[config.mk]
export PLATFORM = ihp-sg13g2
export DESIGN_NAME = vga_tile_fetch_arbiter_flat
export DESIGN_NICKNAME = d
export VERILOG_FILES = /design/src/rtl/vga_tile_fetch_arbiter_if.sv /design/src/rtl/vga_tile_fetch_arbiter.sv /design/src/flat_wrapper.sv
export SDC_FILE = /design/constraint.sdc
export NUM_CORES = 1
export LEC_CHECK = 0
export ABC_CLOCK_PERIOD_IN_PS = 5730
export BUFFER_PORTS_ARGS = -buffer_cell sg13g2_buf_2
export CAP_MARGIN = 25
export CORE_MARGIN = 22
export CORE_UTILIZATION = 40
export DETAILED_ROUTE_END_ITERATION = 10
export PLACE_DENSITY = 0.7
export SYNTH_ARGS = -nofsm -noshare
export SYNTH_HDL_FRONTEND = slang
export SYNTH_SLANG_ARGS = --single-unit
[constraint.sdc]
create_clock -name clk -period 5.73 [get_ports clk]
set_clock_uncertainty 0.15 [all_clocks]
set_input_delay 0.573 -clock clk [delete_from_list [all_inputs] [get_ports clk]]
set_output_delay 0.573 -clock clk [all_outputs]
set_load 0.05 [all_outputs]
[src/rtl/vga_tile_fetch_arbiter_if.sv]
// Shared memory-port bus for vga_tile_fetch_arbiter.
// Carries the CPU request/acknowledge bus and the synchronous-read memory port.
// slave  : the arbiter's view (serves the CPU, drives the memory port)
// master : the environment's view (the CPU issuing requests, the memory returning data)
interface vga_tile_fetch_arbiter_if;
  logic        cpu_req;
  logic        cpu_we;
  logic [15:0] cpu_addr;
  logic [15:0] cpu_wdata;
  logic        cpu_ack;
  logic [15:0] cpu_rdata;
  logic [15:0] mem_addr;
  logic        mem_we;
  logic [15:0] mem_wdata;
  logic [15:0] mem_rdata;

  modport slave (
    input  cpu_req, cpu_we, cpu_addr, cpu_wdata, mem_rdata,
    output cpu_ack, cpu_rdata, mem_addr, mem_we, mem_wdata
  );

  modport master (
    output cpu_req, cpu_we, cpu_addr, cpu_wdata, mem_rdata,
    input  cpu_ack, cpu_rdata, mem_addr, mem_we, mem_wdata
  );
endinterface

[src/rtl/vga_tile_fetch_arbiter.sv]
// Tile-number fetch arbiter: shares one synchronous-read memory port between the
// CPU and a per-row VGA prefetch into a double-buffered line buffer. The VGA fetch
// has priority; the CPU uses the leftover port cycles.
// Optional feature macro: VGA_CPU_FAIR_EN -- after FAIR_LIMIT consecutive VGA
// grants with the CPU waiting, one port cycle is handed to the CPU.
module vga_tile_fetch_arbiter #(
  parameter int TILES_PER_ROW = 20,  // must be <= 32
  parameter int FAIR_LIMIT    = 4
) (
  input  logic        clk,
  input  logic        reset,
  input  logic        row_start,
  input  logic [3:0]  row_y,
  input  logic [15:0] start_address,
  input  logic [15:0] row_length,
  input  logic [4:0]  x_sup_pix,
  output logic [8:0]  pic_num,
  output logic        fetch_busy,
  output logic        underrun,
  vga_tile_fetch_arbiter_if.slave bus
);

  typedef enum logic [1:0] {IDLE, FETCH, DRAIN} fetchStateT;

  localparam logic [4:0] LAST_IDX = 5'(TILES_PER_ROW - 1);

  fetchStateT  state, stateNext;
  logic [15:0] rowBase;
  logic [4:0]  issueIdx;     // next tile index to issue
  logic [4:0]  wrIdx;        // index of the word returning this cycle
  logic        wrPending;    // memory data this cycle belongs to the VGA fetch
  logic        frontBank;    // bank currently displayed
  logic        backValid;    // back bank holds a complete row
  logic        ackRead;      // the access being acknowledged is a read
  logic [15:0] lastAddr;
  logic [15:0] lastWdata;
  logic [15:0] rdataHold;
  logic        vgaGrant;
  logic        cpuGrant;
  logic        fairStall;
  logic [8:0]  lineBuf [64];  // {bank, index}

`ifdef VGA_CPU_FAIR_EN
  localparam int FAIR_W = $clog2(FAIR_LIMIT + 1);
  localparam logic [FAIR_W-1:0] FAIR_MAX = FAIR_W'(FAIR_LIMIT);

  logic [FAIR_W-1:0] fairCnt;

  // The CPU steals one cycle once the VGA has won FAIR_LIMIT times in a row.
  assign fairStall = (fairCnt == FAIR_MAX) && bus.cpu_req && !bus.cpu_ack;

  // Count consecutive VGA wins while the CPU is waiting.
  always_ff @(posedge clk or posedge reset) begin
    if (reset)
      fairCnt <= '0;
    else if (cpuGrant || !bus.cpu_req)
      fairCnt <= '0;
    else if (vgaGrant && fairCnt != FAIR_MAX)
      fairCnt <= fairCnt + 1'b1;
  end
`else
  // Fairness limit has no effect in strict-priority builds.
  localparam int fairLimit_unused = FAIR_LIMIT;
  assign fairStall = 1'b0;
`endif

  assign vgaGrant   = (state == FETCH) && !fairStall;
  assign cpuGrant   = !vgaGrant && bus.cpu_req && !bus.cpu_ack;
  assign fetch_busy = (state != IDLE);
  // Read data is only valid in the ack cycle, so it comes straight off the memory then.
  assign bus.cpu_rdata = (bus.cpu_ack && ackRead) ? bus.mem_rdata : rdataHold;

  // State register.
  // NOTE: sequential state always uses <= so every register samples pre-edge values.
  always_ff @(posedge clk or posedge reset) begin
    if (reset) state <= IDLE;
    else       state <= stateNext;
  end

  // Next-state: row_start always (re)starts a fetch; FETCH drains after the last issue.
  // NOTE: defaults first in always_comb so no path leaves a variable unassigned (no latch).
  always_comb begin
    stateNext = state;
    if (row_start) begin
      stateNext = FETCH;
    end else begin
      case (state)
        FETCH:   if (vgaGrant && issueIdx == LAST_IDX) stateNext = DRAIN;
        DRAIN:   stateNext = IDLE;
        default: stateNext = state;
      endcase
    end
  end

  // Memory port mux: VGA issue, CPU access, or hold the last address with writes off.
  always_comb begin
    bus.mem_addr  = lastAddr;
    bus.mem_we    = 1'b0;
    bus.mem_wdata = lastWdata;
    if (vgaGrant) begin
      bus.mem_addr = rowBase + 16'(issueIdx);
    end else if (cpuGrant) begin
      bus.mem_addr  = bus.cpu_addr;
      bus.mem_we    = bus.cpu_we;
      bus.mem_wdata = bus.cpu_wdata;
    end
  end

  // Fetch sequencing, bank swap and underrun detection.
  always_ff @(posedge clk or posedge reset) begin
    if (reset) begin
      rowBase   <= '0;
      issueIdx  <= '0;
      wrIdx     <= '0;
      wrPending <= 1'b0;
      frontBank <= 1'b0;
      backValid <= 1'b0;
      underrun  <= 1'b0;
    end else begin
      underrun  <= row_start && (state != IDLE);
      wrPending <= vgaGrant && !row_start;  // a restart discards the in-flight word
      wrIdx     <= issueIdx;
      if (row_start) begin
        rowBase  <= start_address + ({12'd0, row_y} * row_length);
        issueIdx <= '0;
        if (state == IDLE && backValid) begin
          frontBank <= ~frontBank;
          backValid <= 1'b0;
        end
      end else begin
        if (vgaGrant)         issueIdx  <= issueIdx + 1'b1;
        if (state == DRAIN)   backValid <= 1'b1;
      end
    end
  end

  // CPU acknowledge and held port values.
  always_ff @(posedge clk or posedge reset) begin
    if (reset) begin
      bus.cpu_ack <= 1'b0;
      ackRead     <= 1'b0;
      rdataHold   <= '0;
      lastAddr    <= '0;
      lastWdata   <= '0;
    end else begin
      bus.cpu_ack <= cpuGrant;
      ackRead     <= cpuGrant && !bus.cpu_we;
      rdataHold   <= bus.cpu_rdata;
      lastAddr    <= bus.mem_addr;
      lastWdata   <= bus.mem_wdata;
    end
  end

  // Line-buffer write of returning tile numbers into the back bank.
  // NOTE: the line buffer has no reset so it maps onto RAM; rows are fully written before display.
  always_ff @(posedge clk) begin
    if (wrPending) lineBuf[{~frontBank, wrIdx}] <= bus.mem_rdata[8:0];
  end

  // Registered display read from the front bank; out-of-row indices read as 0.
  always_ff @(posedge clk or posedge reset) begin
    if (reset)                    pic_num <= '0;
    else if (x_sup_pix <= LAST_IDX) pic_num <= lineBuf[{frontBank, x_sup_pix}];
    else                          pic_num <= '0;
  end

endmodule
[src/flat_wrapper.sv]
// flat-port wrapper written by rule: the top's interface ports become plain ports
module vga_tile_fetch_arbiter_flat 
#(
  parameter int TILES_PER_ROW = 20,                  
  parameter int FAIR_LIMIT    = 4
)
  (clk, reset, row_start, row_y, start_address, row_length, x_sup_pix, pic_num, fetch_busy, underrun, bus_cpu_req, bus_cpu_we, bus_cpu_addr, bus_cpu_wdata, bus_mem_rdata, bus_cpu_ack, bus_cpu_rdata, bus_mem_addr, bus_mem_we, bus_mem_wdata);
  vga_tile_fetch_arbiter_if bus_i ();
  input  logic clk;
  input  logic reset;
  input  logic row_start;
  input  logic [3:0] row_y;
  input  logic [15:0] start_address;
  input  logic [15:0] row_length;
  input  logic [4:0] x_sup_pix;
  output logic [8:0] pic_num;
  output logic fetch_busy;
  output logic underrun;
  input wire logic [$bits(bus_i.cpu_req)-1:0] bus_cpu_req;
  input wire logic [$bits(bus_i.cpu_we)-1:0] bus_cpu_we;
  input wire logic [$bits(bus_i.cpu_addr)-1:0] bus_cpu_addr;
  input wire logic [$bits(bus_i.cpu_wdata)-1:0] bus_cpu_wdata;
  input wire logic [$bits(bus_i.mem_rdata)-1:0] bus_mem_rdata;
  output wire logic [$bits(bus_i.cpu_ack)-1:0] bus_cpu_ack;
  output wire logic [$bits(bus_i.cpu_rdata)-1:0] bus_cpu_rdata;
  output wire logic [$bits(bus_i.mem_addr)-1:0] bus_mem_addr;
  output wire logic [$bits(bus_i.mem_we)-1:0] bus_mem_we;
  output wire logic [$bits(bus_i.mem_wdata)-1:0] bus_mem_wdata;
  assign bus_i.cpu_req = bus_cpu_req;
  assign bus_i.cpu_we = bus_cpu_we;
  assign bus_i.cpu_addr = bus_cpu_addr;
  assign bus_i.cpu_wdata = bus_cpu_wdata;
  assign bus_i.mem_rdata = bus_mem_rdata;
  assign bus_cpu_ack = bus_i.cpu_ack;
  assign bus_cpu_rdata = bus_i.cpu_rdata;
  assign bus_mem_addr = bus_i.mem_addr;
  assign bus_mem_we = bus_i.mem_we;
  assign bus_mem_wdata = bus_i.mem_wdata;
  vga_tile_fetch_arbiter #(.TILES_PER_ROW(TILES_PER_ROW), .FAIR_LIMIT(FAIR_LIMIT)) u_core (.clk(clk), .reset(reset), .row_start(row_start), .row_y(row_y), .start_address(start_address), .row_length(row_length), .x_sup_pix(x_sup_pix), .pic_num(pic_num), .fetch_busy(fetch_busy), .underrun(underrun), .bus(bus_i));
endmodule
# == Yosys cells after proc, flatten, opt, wreduce, memory -nomap -nowiden ==
# Memory sizes are Yosys's and may differ from the RTL's.
# Cells that the tools add are included.
# word_totals
ff_bits,91
ramBits,576
inputBits,94
word_cells,64
memories,1
# op_classes
n_addsub,3
mul,1
magnitude_cmp,1
eq_ne,5
n_mux,18
bitwise_logic,1
n_reduce_logical,20
# memory_table
name,depth,width,rd,rd_ports_with_merged_regs,wr,line,rtl
u_core.lineBuf,64,9,1,0,1,vga_tile_fetch_arbiter.sv:41,logic [8:0] lineBuf [64];
# ops
operator,count
$mux W16,5
$add A16 B16 Y16,1
$add A16 B5 Y16,1
$mul A4 B16 Y16,1
$mux W5,2
$mux W9,1
$logic_and A1 B1 Y1,8
$mux W1,7
$reduce_and A2 Y1,3
$reduce_bool A2 Y1,3
$add A5 B1 Y5 const B,1
$eq A5 B5 Y1 const B,1
$le A5 B5 Y1 const B,1
$logic_not A1 Y1,4
$mux W2,2
$pmux W2 S2,1
$ne A3 B3 Y1 const B,1
$reduce_bool A3 Y1,1
$eq A2 B1 Y1 const B,1
$eq A2 B2 Y1 const B,1
$logic_not A2 Y1,1
$ne A2 B1 Y1 const B,1
$not A1 Y1,1

# == Depth between registers and ports, before layout ==
# Gate-level depths: netlist of run 1.
# depth
ltp_word,6
depth_mapped,21
mapped_depth_nobuf,15

# == Least setup slack after synthesis of run 1 ==
# Ideal clock, no wire load.
# synth_path
kind,register to output
start,register u_core.issueIdx[0]
end,output port bus_mem_addr[15]
t_arrival_ps,2400
t_required_ps,5007
path_slack_ps,2607
stages_incl_launch_ff,20
path_buffers,4
cell_sequence,dfrbpq_1 buf_1 a22oi_1 nor3_1 a21o_1 buf_1 a21o_1 o21ai_1 a21oi_1 and2_1 and2_1 and2_1 buf_1 and3_1 buf_1 nand3_1 nor2_1 nand3_1 xor2_1 o21ai_1
# synth_between
elab_chain_len,2
# synth_rtl
element,line,rtl
from (decl),vga_tile_fetch_arbiter.sv:29,logic [4:0] issueIdx;
from (signal assigned),vga_tile_fetch_arbiter.sv:131,if (vgaGrant) issueIdx <= issueIdx + 1'b1;
$add A16 B5 Y16,vga_tile_fetch_arbiter.sv:101,bus.mem_addr = rowBase + 16'(issueIdx);
$mux W16,vga_tile_fetch_arbiter.sv:100,if (vgaGrant) begin
to (decl),flat_wrapper.sv:26,output wire logic [$bits(bus_i.mem_addr)-1:0] bus_mem_addr;
# Every way passes these cells.

# == Worst setup path after layout of run 1 ==
# layout_path
start,input port row_y[2]
end,register u_core.rowBase[15]
# layout_between
elab_chain_len,2
# layout_rtl
element,line,rtl
from (decl),flat_wrapper.sv:12,input logic [3:0] row_y;
$mul A4 B16 Y16,vga_tile_fetch_arbiter.sv:124,"rowBase <= start_address + ({12'd0, row_y} * row_length);"
$add A16 B16 Y16,vga_tile_fetch_arbiter.sv:124,
to (signal assigned),vga_tile_fetch_arbiter.sv:124,
to (decl),vga_tile_fetch_arbiter.sv:28,logic [15:0] rowBase;
# Every way passes these cells.
# A chain may end at the register's enable or synchronous reset.

==> metrics.yaml, run 1 <==
floorplanning:
  core_um2: 106000
  io_pins: 155
  rows: 86
  fp.dieH_um: 370
  die_area_um2: 137000
  taps: 0
  initial_core_util_pct: 40.2
  die_w_um: 370
clock_network:
  clockBufferDepth: 3
  clk_pin_slew_worst_paths_ns: 0.02
  cts_buffers: 74
  clock_sinks: 451
  cts-htree-levels: 4
  cts-resized-gates: 0
  cts_tree: "done"
  cts_hold_buffers: 0
  post-cts-setup-buffers: 0
  cts-root-buf: "buf_16"
  clkLatencyLatePin_ns: 0.32
pwr:
  power.total_mw: 9.35
  cellPowerDensity_nw_per_um2: 189
  cellLeakagePower_nw: 3860
  ir_worst_vdd_uv: 4750
timing:
  finalHoldViolCount: 0
  drv_fanout: 1
  worst_slack_ns: 2.11
  holdWs_ns: 0.125
  setup_viol: 0
  fmax_mhz: 276
  fin_crit_sh_pct: 63.2
  tightest_slew_ns: 0.537
  rsz0062_at_grt: "no"
  drv_slew: 0
  tns_ns: 0
  relSlewSlack_pct: 78.6
  period_minus_slack_ns: 3.62
routing:
  routed_wl_mm: 76.6
  antenna_left: 0
  num_vias: 14941
  firstDrtPassIters: 5
  drt-initial-drc-count: 645
  routedWlPerCell_um: 31.7
  drc_errors: 0
  viasPerCell: 6.19
logic_synthesis:
  yosys_warnings: 1
  ys.flop_type: "dfrbpq_1"
  yosysSeqAreaShare_pct: 52.0
  synth_cells: 1863
  synth-seq-cells: 451
  synth_area_um2: 42500
  yosysUniqueCellTypes: 36
  syn_avg_cell_area_um2: 22.8
setup_path:
  path_class: "input port to flop"
  cp.arrival_ns: 3.66
  reg2reg_from: "u_core.issueIdx[0]$_DFFE_PP0P_"
  cp_data_required_time_ns: 5.76
  cp_max_fo: 8
  cp-startpoint: "row_y[2]"
  worstSetupStartpointType: "input port"
  cp-end-kind: "flop"
run_status:
  violations: "max-fanout violations"
  outcome: "finished with violations"
final_layout:
  fin_nets: 2502
  drive_gt1_share_pct: 10.0
  fill_cells: 5815
  stdcell_count: 2414
  fin_util_pct: 46.8
  area_growth_pct: 16.4
  diodes: 0
  fin_area_um2: 49500
placement:
  pre_cts_slack_ns: 1.83
  postPlaceCellArea_um2: 45700
  dpl.cell_count: 2332
  post-dp-hpwl_mm: 59.2
  port-buffer-count: 154
  routabilityCongestion: 0.499
grt:
  grt_busiest_layer: "Metal2"
  grt_use_total_pct: 7.22
  grt_use_metal2_pct: 18.6
  antenna_found_initial: 0
  grt_pass1_vias: 15875
  grt_use_metal3_pct: 11.1
  grt_pass1_wl_mm: 116
  use_metal4_pct: 0.00309
  gr-total-overflow: 0
  grt_max_degree: 17
hold_path:
  hp-start: "u_core.issueIdx[4]$_DFFE_PP0P_"
  min_path_type: "flop to flop"
flow_run:
  drv_cap: 0
[critical path, cell delays in order]
cell	delay, ns
buf_2	0.07
buf_1	0.16
buf_1	0.18
buf_1	0.18
a22oi_1	0.08
o21ai_1	0.15
xnor2_1	0.13
xnor2_1	0.20
xor2_1	0.17
xnor2_1	0.16
nor2b_2	0.15
nor2_1	0.05
a221oi_1	0.42
a221oi_1	0.11
or4_1	0.29
o21ai_1	0.23
a21oi_2	0.11
o21ai_1	0.10
nand4_1	0.11
[registers in the layout, indices dropped and copies added, names as in the netlist]
name,cells
u_core.rdataHold,16
u_core.wrPending,1
u_core.underrun,1
u_core.wrIdx,5
u_core.backValid,1
u_core.lastAddr,16
u_core.state,2
u_core.pic_num,9
u_core.rowBase,16
u_core.frontBank,1
u_core.bus.cpu_ack,1
u_core.lineBuf,360
u_core.issueIdx,5
u_core.lastWdata,16
u_core.ackRead,1
[cell usage after synthesis, types with 13 or more instances]
library cell	number	share of area, %
mux2_1	431	18
inv_1	18	0.23
dfrbpq_1	451	52
nor2_1	78	1.3
and2_1	26	0.55
xor2_1	36	1.2
o21ai_1	71	1.5
nor3_1	13	0.28
nor2b_1	19	0.41
a21oi_1	38	0.81
nand2_1	113	1.9
nand3_1	20	0.43
nand2b_1	35	0.75
or2_1	14	0.30
xnor2_1	89	3.0
buf_1	193	3.3
mux4_1	108	9.7
a22oi_1	20	0.51
[metal layers]
metal / vias up / wire length [um]
Metal5: - / 31
Metal4: 4 / 1330
Metal3: 247 / 32500
Metal2: 6931 / 42800
Metal1: 7759 / -
[placed cells by master (no fill, tap or decap), drive strengths merged]
cell and n:
a21o 11, a21oi 40, a221oi 12, a22oi 20, and2 26, and3 4, and4 2, buf 415
dfrbpq 451, inv 18, mux2 431, mux4 108, nand2 115, nand2b 35, nand3 20, nand3b 6
nand4 12, nor2 78, nor2b 20, nor3 14, nor4 3, o21ai 71, or2 14, or3 2
or4 1, tiehi 360, xnor2 89, xor2 36
[final cells by class]
class                           count  area [um2]  share of cell area, %
Tie cell                          360        2610                   5.28
Multi-Input combinational cell   1170       18200                   36.9
Inverter                           18        98.0                  0.198
Sequential cell                   451       22100                   44.7
Timing Repair Buffer              333        2700                   5.45
Clock buffer                       82        3720                   7.52
[where the power goes]
part	total (mW)	switching, mW	internal [mW]
Sequential	5.00	0.154	4.85
Clock	3.06	0.978	2.08
Combinational	1.29	0.674	0.616
[final timing paths]
kind	endpoint	slack, ns	depth (start not counted)
setup / recovery	u_core.rowBase[15]$_DFFE_PP0P_	2.11	19
hold / removal	u_core.wrIdx[4]$_DFF_PP0_	0.12	0
setup reg to reg	u_core.lastAddr[15]$_DFF_PP0_	3.29	15
hold reg to reg	u_core.wrIdx[4]$_DFF_PP0_	0.12	0
max in group asynchronous	u_core.pic_num[4]$_DFF_PP0_	3.85	6
min in group asynchronous	u_core.lastWdata[15]$_DFF_PP0_	0.47	2
[cell families after synthesis]
kind of cell / after synthesis / synth area share [%]
muxes: 539 / 28.1
DFF: 451 / 52.0
xor gates and xnor gates: 125 / 4.27
buffers and inverters: 241 / 5.06
AOI/OAI and AO/OA: 154 / 3.64
other: 1 / 0.0171
and+or+nand+nor: 352 / 6.94
(Power assumes the default switching activity.)
==> run 2: changes to the inputs <==
- ABC_AREA: unset -> 1
- ABC_CLOCK_PERIOD_IN_PS: 5730 -> 3700
- clock period: 5.73 -> 3.7 ns (I/O delays scaled with it)
==> run 2 against run 1 <==
The flow still finishes with violations (max-fanout violations). Die area is 0.61% higher. Wire length is 14% higher. Combinational power up 43%. Critical path type is now flop to primary output. Largest cell class unchanged.
==> metrics.yaml, run 2 <==
logic_synthesis:
  synth_cells: 2800  # +50%
  yosysMostFrequentCell: "nand2_1"
  synth_top_area_share_pct: 52.5  # +0.56 points
  synth_common_cells: "nand2_1, o21ai_1, dfrbpq_1, buf_1, a21oi_1"
  synthTopCellsByArea: "dfrbpq_1, o21ai_1, nand2_1"
  yosys.area.top_type: "dfrbpq_1"
  yosys_warnings: 1  # unchanged
  synth_area_um2: 42800  # +0.70%
  yosysUniqueCellTypes: 30  # -17%
  synth-seq-cells: 459  # +1.8%
  yosysSeqAreaShare_pct: 52.5  # +0.56 points
  syn_avg_cell_area_um2: 15.3  # -33%
  ys.flop_type: "dfrbpq_1"
pwr:
  cellLeakagePower_nw: 3770  # -2.3%
  power.total_mw: 14.1  # +51%
  ir_worst_vdd_uv: 8660  # +82%
  cellPowerDensity_nw_per_um2: 275  # +46%
clock_network:
  cts-htree-levels: 4  # unchanged
  clkLatencyLatePin_ns: 0.34  # +0.02 ns
  clock_sinks: 459  # +1.8%
  cts_buffers: 75  # +1.4%
  cts_tree: "done"
  clk_pin_slew_worst_paths_ns: 0.02  # about the same
  cts-root-buf: "buf_16"
  clockBufferDepth: 3  # unchanged
routing:
  metal2Wirelength_mm: 46.1  # +7.6%
  firstDrtPassIters: 5  # unchanged
  drt-initial-drc-count: 1002  # +55%
  viasPerCell: 5.74  # -7.3%
  routed_wl_mm: 87.3  # +14%
  dr_wl_metal3_mm: 38.5  # +18%
  wl_metal4_mm: 2.66  # +100%
  routedWlPerCell_um: 25.1  # -21%
  drc_errors: 0  # unchanged
  num_vias: 19946  # +33%
  antenna_left: 0  # unchanged
  routed.top_layer: "Metal5"
setup_path:
  cp_data_required_time_ns: 3.18  # -2.58 ns
  path_buf_inv: 11  # +7
  cp_max_fo: 6  # -2
  slowest_stage: "dfrbpq_2"
  cp-end-kind: "primary output"
  cp.arrival_ns: 2.76  # -0.90 ns
  critical-path-max-stage-delay_ns: 0.22  # -0.20 ns
  cpLargestDelayFamily: "simple AND/OR/NAND/NOR gates"
  worstSetupStartpointType: "flop"
  path_class: "flop to primary output"
placement:
  port-buffer-count: 154  # unchanged
  post-dp-hpwl_mm: 66.6  # +13%
  postPlaceCellArea_um2: 47000  # +2.8%
  routabilityCongestion: 0.502  # +0.66%
timing:
  fmax_mhz: 305
  rsz0062_at_grt: "no"
  tightest_slew_ns: 0.794  # +0.256 ns
  fin_crit_sh_pct: 88.6
  drv_fanout: 1  # unchanged
  drv_slew: 0  # unchanged
  tns_ns: 0  # unchanged
  finalHoldViolCount: 0  # unchanged
  period_minus_slack_ns: 3.28
  relSlewSlack_pct: 68.3  # -10 points
  setup_viol: 0  # unchanged
final_layout:
  fin_area_um2: 51300  # +3.7%
  largest_register_ff_count: 368  # +2.2%
  mostFrequentLayoutCell: "nand2_1"
  regMostFlops: "u_core.lineBuf"
  drive_gt1_share_pct: 8.20  # -1.8 points
  fin_nets: 3565  # +42%
  area_growth_pct: 19.8
  diodes: 0  # unchanged
  layout_common_cells: "nand2_1, o21ai_1, dfrbpq_1"
grt:
  grt_pass1_wl_mm: 134  # +15%
  grt_max_degree: 17  # unchanged
  gr-total-overflow: 0  # unchanged
  grt_pass1_vias: 19944  # +26%
  grt_use_total_pct: 8.16  # +0.94 points
  antenna_found_initial: 0  # unchanged
floorplanning:
  die_area_um2: 138000  # +0.61%
  initial_core_util_pct: 40.3  # +0.10 points
  fp.dieH_um: 371  # +0.31%
  rows: 86  # unchanged
  die_w_um: 371  # +0.31%
  core_um2: 106000  # +0.44%
  io_pins: 155  # unchanged
  taps: 0  # unchanged
flow_run:
  drv_cap: 0  # unchanged
hold_path:
  min_path_type: "flop to flop"
run_status:
  violations: "max-fanout violations"
  outcome: "finished with violations"
==> run 2: cell count changes after synthesis, moves of 67 or more <==
cell and change:
a21o_1 +67, a21oi_1 +172, inv_1 +155, mux2_1 -406
mux4_1 -108, nand2_1 +442, nand3_1 +150, o21ai_1 +458
==> run 2: per-stage QoR <==
stage / worst slack (ns) / cells / hold slack (ns) / utilization [%]
2_1_floorplan: 0.857 / 3167 / 0.0411 / -
3_3_place_gp: 0.814 / 3361 / 0.0704 / 44.3
3_5_place_dp: 0.817 / 3361 / 0.0745 / 44.3
4_1_cts: 0.381 / 3444 / 0.0335 / 47.8
5_1_grt: 0.0183 / 3476 / -0.000864 / 48.3
6_report: 0.423 / 3476 / 0.0848 / 48.3
==> run 2: kinds of logic (layout without fill, tap and decap cells) <==
group	Yosys count	after routing	share of synthesized area, %
and+or+nand+nor	958	958	17.8
AOI/OAI and AO/OA	833	833	18.4
DFF	459	459	52.5
buffers and inverters	422	731	6.71
xor gates and xnor gates	102	102	3.46
muxes	25	25	1.06
other	1	368	0.0170
==> run 2: worst reg2reg max path: cells and delay by family (launching register included) <==
kind	cells	stage delay, ns
flip-flops	1	0.22
AND/OR/NAND/NOR	15	1.01
buffers and inverters	11	0.56
XOR/XNOR	2	0.21
AO/OA/AOI/OAI	4	0.36
==> run 2: final cells by class <==
| class | count | area (um2) |
|---|---|---|
| Clock buffer | 82 | 3720 |
| Fill cell | 6135 | 55000 |
| Inverter | 181 | 1000 |
| Multi-Input combinational cell | 1918 | 17400 |
| Sequential cell | 459 | 22500 |
| Tie cell | 368 | 2670 |
| Timing Repair Buffer | 468 | 3980 |
==> run 2: power by group <==
group	internal, mW	switching [mW]
sequential	7.25	0.244
combinational	0.692	1.15
clock	3.22	1.54
==> run 2: what timing repair did <==
action                                  in CTS  in global routing
setup buffers                                0                  1
endpoints found under the setup margin       0                  1
hold buffers                                 1                 31
gates resized for setup                      0                  2
endpoints found under the hold margin        1                 31
==> run 2: per-layer routing <==
metal	GRT usage (%)	vias to the layer above
Metal3	13.3	377
Metal4	0.203	8
Metal2	19.8	8998
Metal1	-	10563
Metal5	0.0420	-
==> run 2: final timing paths <==
| kind | from | to | slack, ns | cells after the start |
|---|---|---|---|---|
| max in group asynchronous | reset | u_core.rowBase[12]$_DFFE_PP0P_ | 2.22 | 6 |
| min in group asynchronous | reset | u_core.lastWdata[11]$_DFF_PP0_ | 0.23 | 2 |
| max | u_core.issueIdx[1]$_DFFE_PP0P_ | bus_mem_addr[15] | 0.42 | 32 |
| max reg2reg | u_core.issueIdx[1]$_DFFE_PP0P_ | u_core.lastAddr[15]$_DFF_PP0_ | 1.08 | 32 |
| min | u_core.issueIdx[0]$_DFFE_PP0P_ | u_core.wrIdx[0]$_DFF_PP0_ | 0.08 | 0 |
| min reg2reg | u_core.issueIdx[0]$_DFFE_PP0P_ | u_core.wrIdx[0]$_DFF_PP0_ | 0.08 | 0 |
==> run 3: changes to the inputs <==
- ABC_AREA: 1 -> unset
- CORE_UTILIZATION: 40 -> 55
- PLACE_DENSITY: 0.7 -> 0.89
==> run 3 against run 2 <==
The flow still finishes with violations (max-fanout violations). Flip-flop and latch count is 8 lower. Final area is 3.5% lower. Non-clock buffer count is 132 lower. Worst setup slack worse by 0.044 ns. Worst hold slack better by 0.021 ns. Critical path depth is 16 lower. Sequential share of layout area is 0.79 points higher. Wire length is 7.2% lower. Register-to-register slack better by 0.02 ns. Clock-buffer cell count stayed put. Critical path type unchanged. Largest power group unchanged.
==> metrics.yaml, run 3 (synthesized netlist as in run 1, its figures left out) <==
flow_run:
  drv_cap: 0  # unchanged
timing:
  fin_crit_sh_pct: 89.8  # +1.2 points
  tightest_slew_ns: 0.524  # -0.270 ns
  drv_fanout: 1  # unchanged
  drv_slew: 0  # unchanged
  finalHoldViolCount: 0  # unchanged
  rsz0062_at_grt: "no"
  relSlewSlack_pct: 79.1  # +11 points
  tns_ns: 0  # unchanged
  period_minus_slack_ns: 3.32  # +0.0443 ns
  fmax_mhz: 301  # -1.3%
  setup_viol: 0  # unchanged
final_layout:
  stdcell_count: 2417  # -30%
  largest_register_ff_count: 360  # -2.2%
  fill_cells: 3248  # -47%
  layout_common_cells: "dfrbpq_1, mux2_1, tiehi"
  diodes: 0  # unchanged
  fin_nets: 2505  # -30%
  area_growth_pct: 16.5
  mostFrequentLayoutCell: "dfrbpq_1"
  regMostFlops: "u_core.lineBuf"
  drive_gt1_share_pct: 10.1  # +1.9 points
routing:
  routed_wl_mm: 81.0  # -7.2%
  routedWlPerCell_um: 33.5  # +33%
  dr_wl_metal3_mm: 33.5  # -13%
  metal2Wirelength_mm: 44.7  # -3.0%
  firstDrtPassIters: 4  # -1
  num_vias: 15640  # -22%
  antenna_left: 0  # unchanged
  drc_errors: 0  # unchanged
  drt-initial-drc-count: 910  # -9.2%
  wl_metal4_mm: 2.79  # +5.2%
  viasPerCell: 6.47  # +13%
clock_network:
  cts_buffers: 74  # -1.3%
  cts_tree: "done"
  post-cts-setup-buffers: 0  # unchanged
  cts-root-buf: "buf_16"
  cts-htree-levels: 4  # unchanged
  clkLatencyLatePin_ns: 0.31  # -0.03 ns
  clockBufferDepth: 3  # unchanged
  clock_sinks: 451  # -1.7%
  clk_pin_slew_worst_paths_ns: 0.02  # about the same
floorplanning:
  io_pins: 155  # unchanged
  initial_core_util_pct: 55.5  # +15 points
  die_area_um2: 104000  # -25%
  die_w_um: 322  # -13%
  core_um2: 76600  # -28%
  rows: 73  # -15%
  taps: 0  # unchanged
  fp.dieH_um: 322  # -13%
run_status:
  violations: "max-fanout violations"
  outcome: "finished with violations"
setup_path:
  cp_data_required_time_ns: 3.18  # about the same
  worstSetupStartpointType: "flop"
  path_class: "flop to primary output"
  cp-end-kind: "primary output"
  cp_max_fo: 7  # +1
  cp.arrival_ns: 2.80  # +0.04 ns
pwr:
  ir_worst_vdd_uv: 6890  # -20%
  cellLeakagePower_nw: 2100  # -44%
  cellPowerDensity_nw_per_um2: 293  # +6.6%
placement:
  port-buffer-count: 154  # unchanged
  dpl.cell_count: 2334  # -31%
  post-dp-hpwl_mm: 59.8  # -10%
  routabilityCongestion: 0.584  # +16%
grt:
  gr-total-overflow: 0  # unchanged
  grt_use_metal2_pct: 26.3  # +6.6 points
  grt_use_metal3_pct: 14.9  # +1.6 points
  grt_busiest_layer: "Metal2"
  grt_pass1_wl_mm: 122  # -8.6%
  grt_pass1_vias: 16371  # -18%
  use_metal4_pct: 0.272  # +0.069 points
  antenna_found_initial: 0  # unchanged
  grt_max_degree: 17  # unchanged
  grt_use_total_pct: 10.1  # +1.9 points
hold_path:
  min_path_type: "input port to flop"
[run 3: worst max-delay path, cell delays in order, from the launching register on]
cell	delay [ns]
dfrbpq_1	0.26
a22oi_1	0.14
nor3_1	0.12
a21o_1	0.14
a21o_1	0.12
o21ai_1	0.09
a21oi_1	0.15
and2_1	0.13
and2_1	0.11
and2_1	0.13
and3_1	0.17
nand3_1	0.13
nor2_1	0.16
nand3_1	0.13
xor2_1	0.15
o21ai_1	0.17
buf_2	0.19
[run 3: cell type report]
type	instances	area, um2	share of cell area [%]
flip-flops and latches	451	22100	44.6
multi-input cells	1170	18200	36.9
clock buffers	82	3720	7.51
repair buffers	336	2730	5.52
tie cells	360	2610	5.28
inverters	18	98.0	0.198
[run 3: through the flow]
stage               instance area [um2]  power (mW)  hold WS [ns]  setup WS, ns  util (%)
floorplan                         45100        9.31        0.0411         0.780         -
global placement                  45800        9.67         0.121         0.523      59.8
detailed placement                45800        9.78         0.125         0.342      59.8
CTS                               49500        14.5        0.0415         0.378      64.7
global route                      49500        14.9        0.0687         0.141      64.7
finish                            49500        14.5         0.106         0.379      64.7
[run 3: timing repair]
item                      4_1_cts  5_1_grt
hold buffers                    1        0
gates resized for setup         0        0
hold endpoints to repair        1        0
[run 3: path summary, 6_finish.rpt]
| check | to | cells after the start | startpoint | slack (ns) |
|---|---|---|---|---|
| worst max-delay path | bus_mem_addr[15] | 16 | u_core.issueIdx[0]$_DFFE_PP0P_ | 0.38 |
| worst max register to register | u_core.lastAddr[15]$_DFF_PP0_ | 15 | u_core.issueIdx[0]$_DFFE_PP0P_ | 1.10 |
| worst min register to register | u_core.wrIdx[1]$_DFF_PP0_ | 0 | u_core.issueIdx[1]$_DFFE_PP0P_ | 0.14 |
| worst min-delay path | u_core.pic_num[3]$_DFF_PP0_ | 2 | x_sup_pix[4] | 0.11 |
| min in group asynchronous | u_core.rowBase[12]$_DFFE_PP0P_ | 2 | reset | 0.27 |
| max in group asynchronous | u_core.lastAddr[1]$_DFF_PP0_ | 6 | reset | 2.27 |
[run 3: metal layers]
| layer | vias to the layer above | part of all wire (%) |
|---|---|---|
| Metal4 | 15 | 3.4 |
| Metal2 | 7412 | 55 |
| Metal3 | 461 | 41 |
| Metal1 | 7752 | - |
| Metal5 | - | 0.094 |
[run 3: power by group]
part | switching [mW] | internal (mW) | total [mW]
Sequential | 0.267 | 7.51 | 7.78
Combinational | 1.06 | 0.956 | 2.02
Clock | 1.51 | 3.21 | 4.72
Total | 2.84 | 11.7 | 14.5
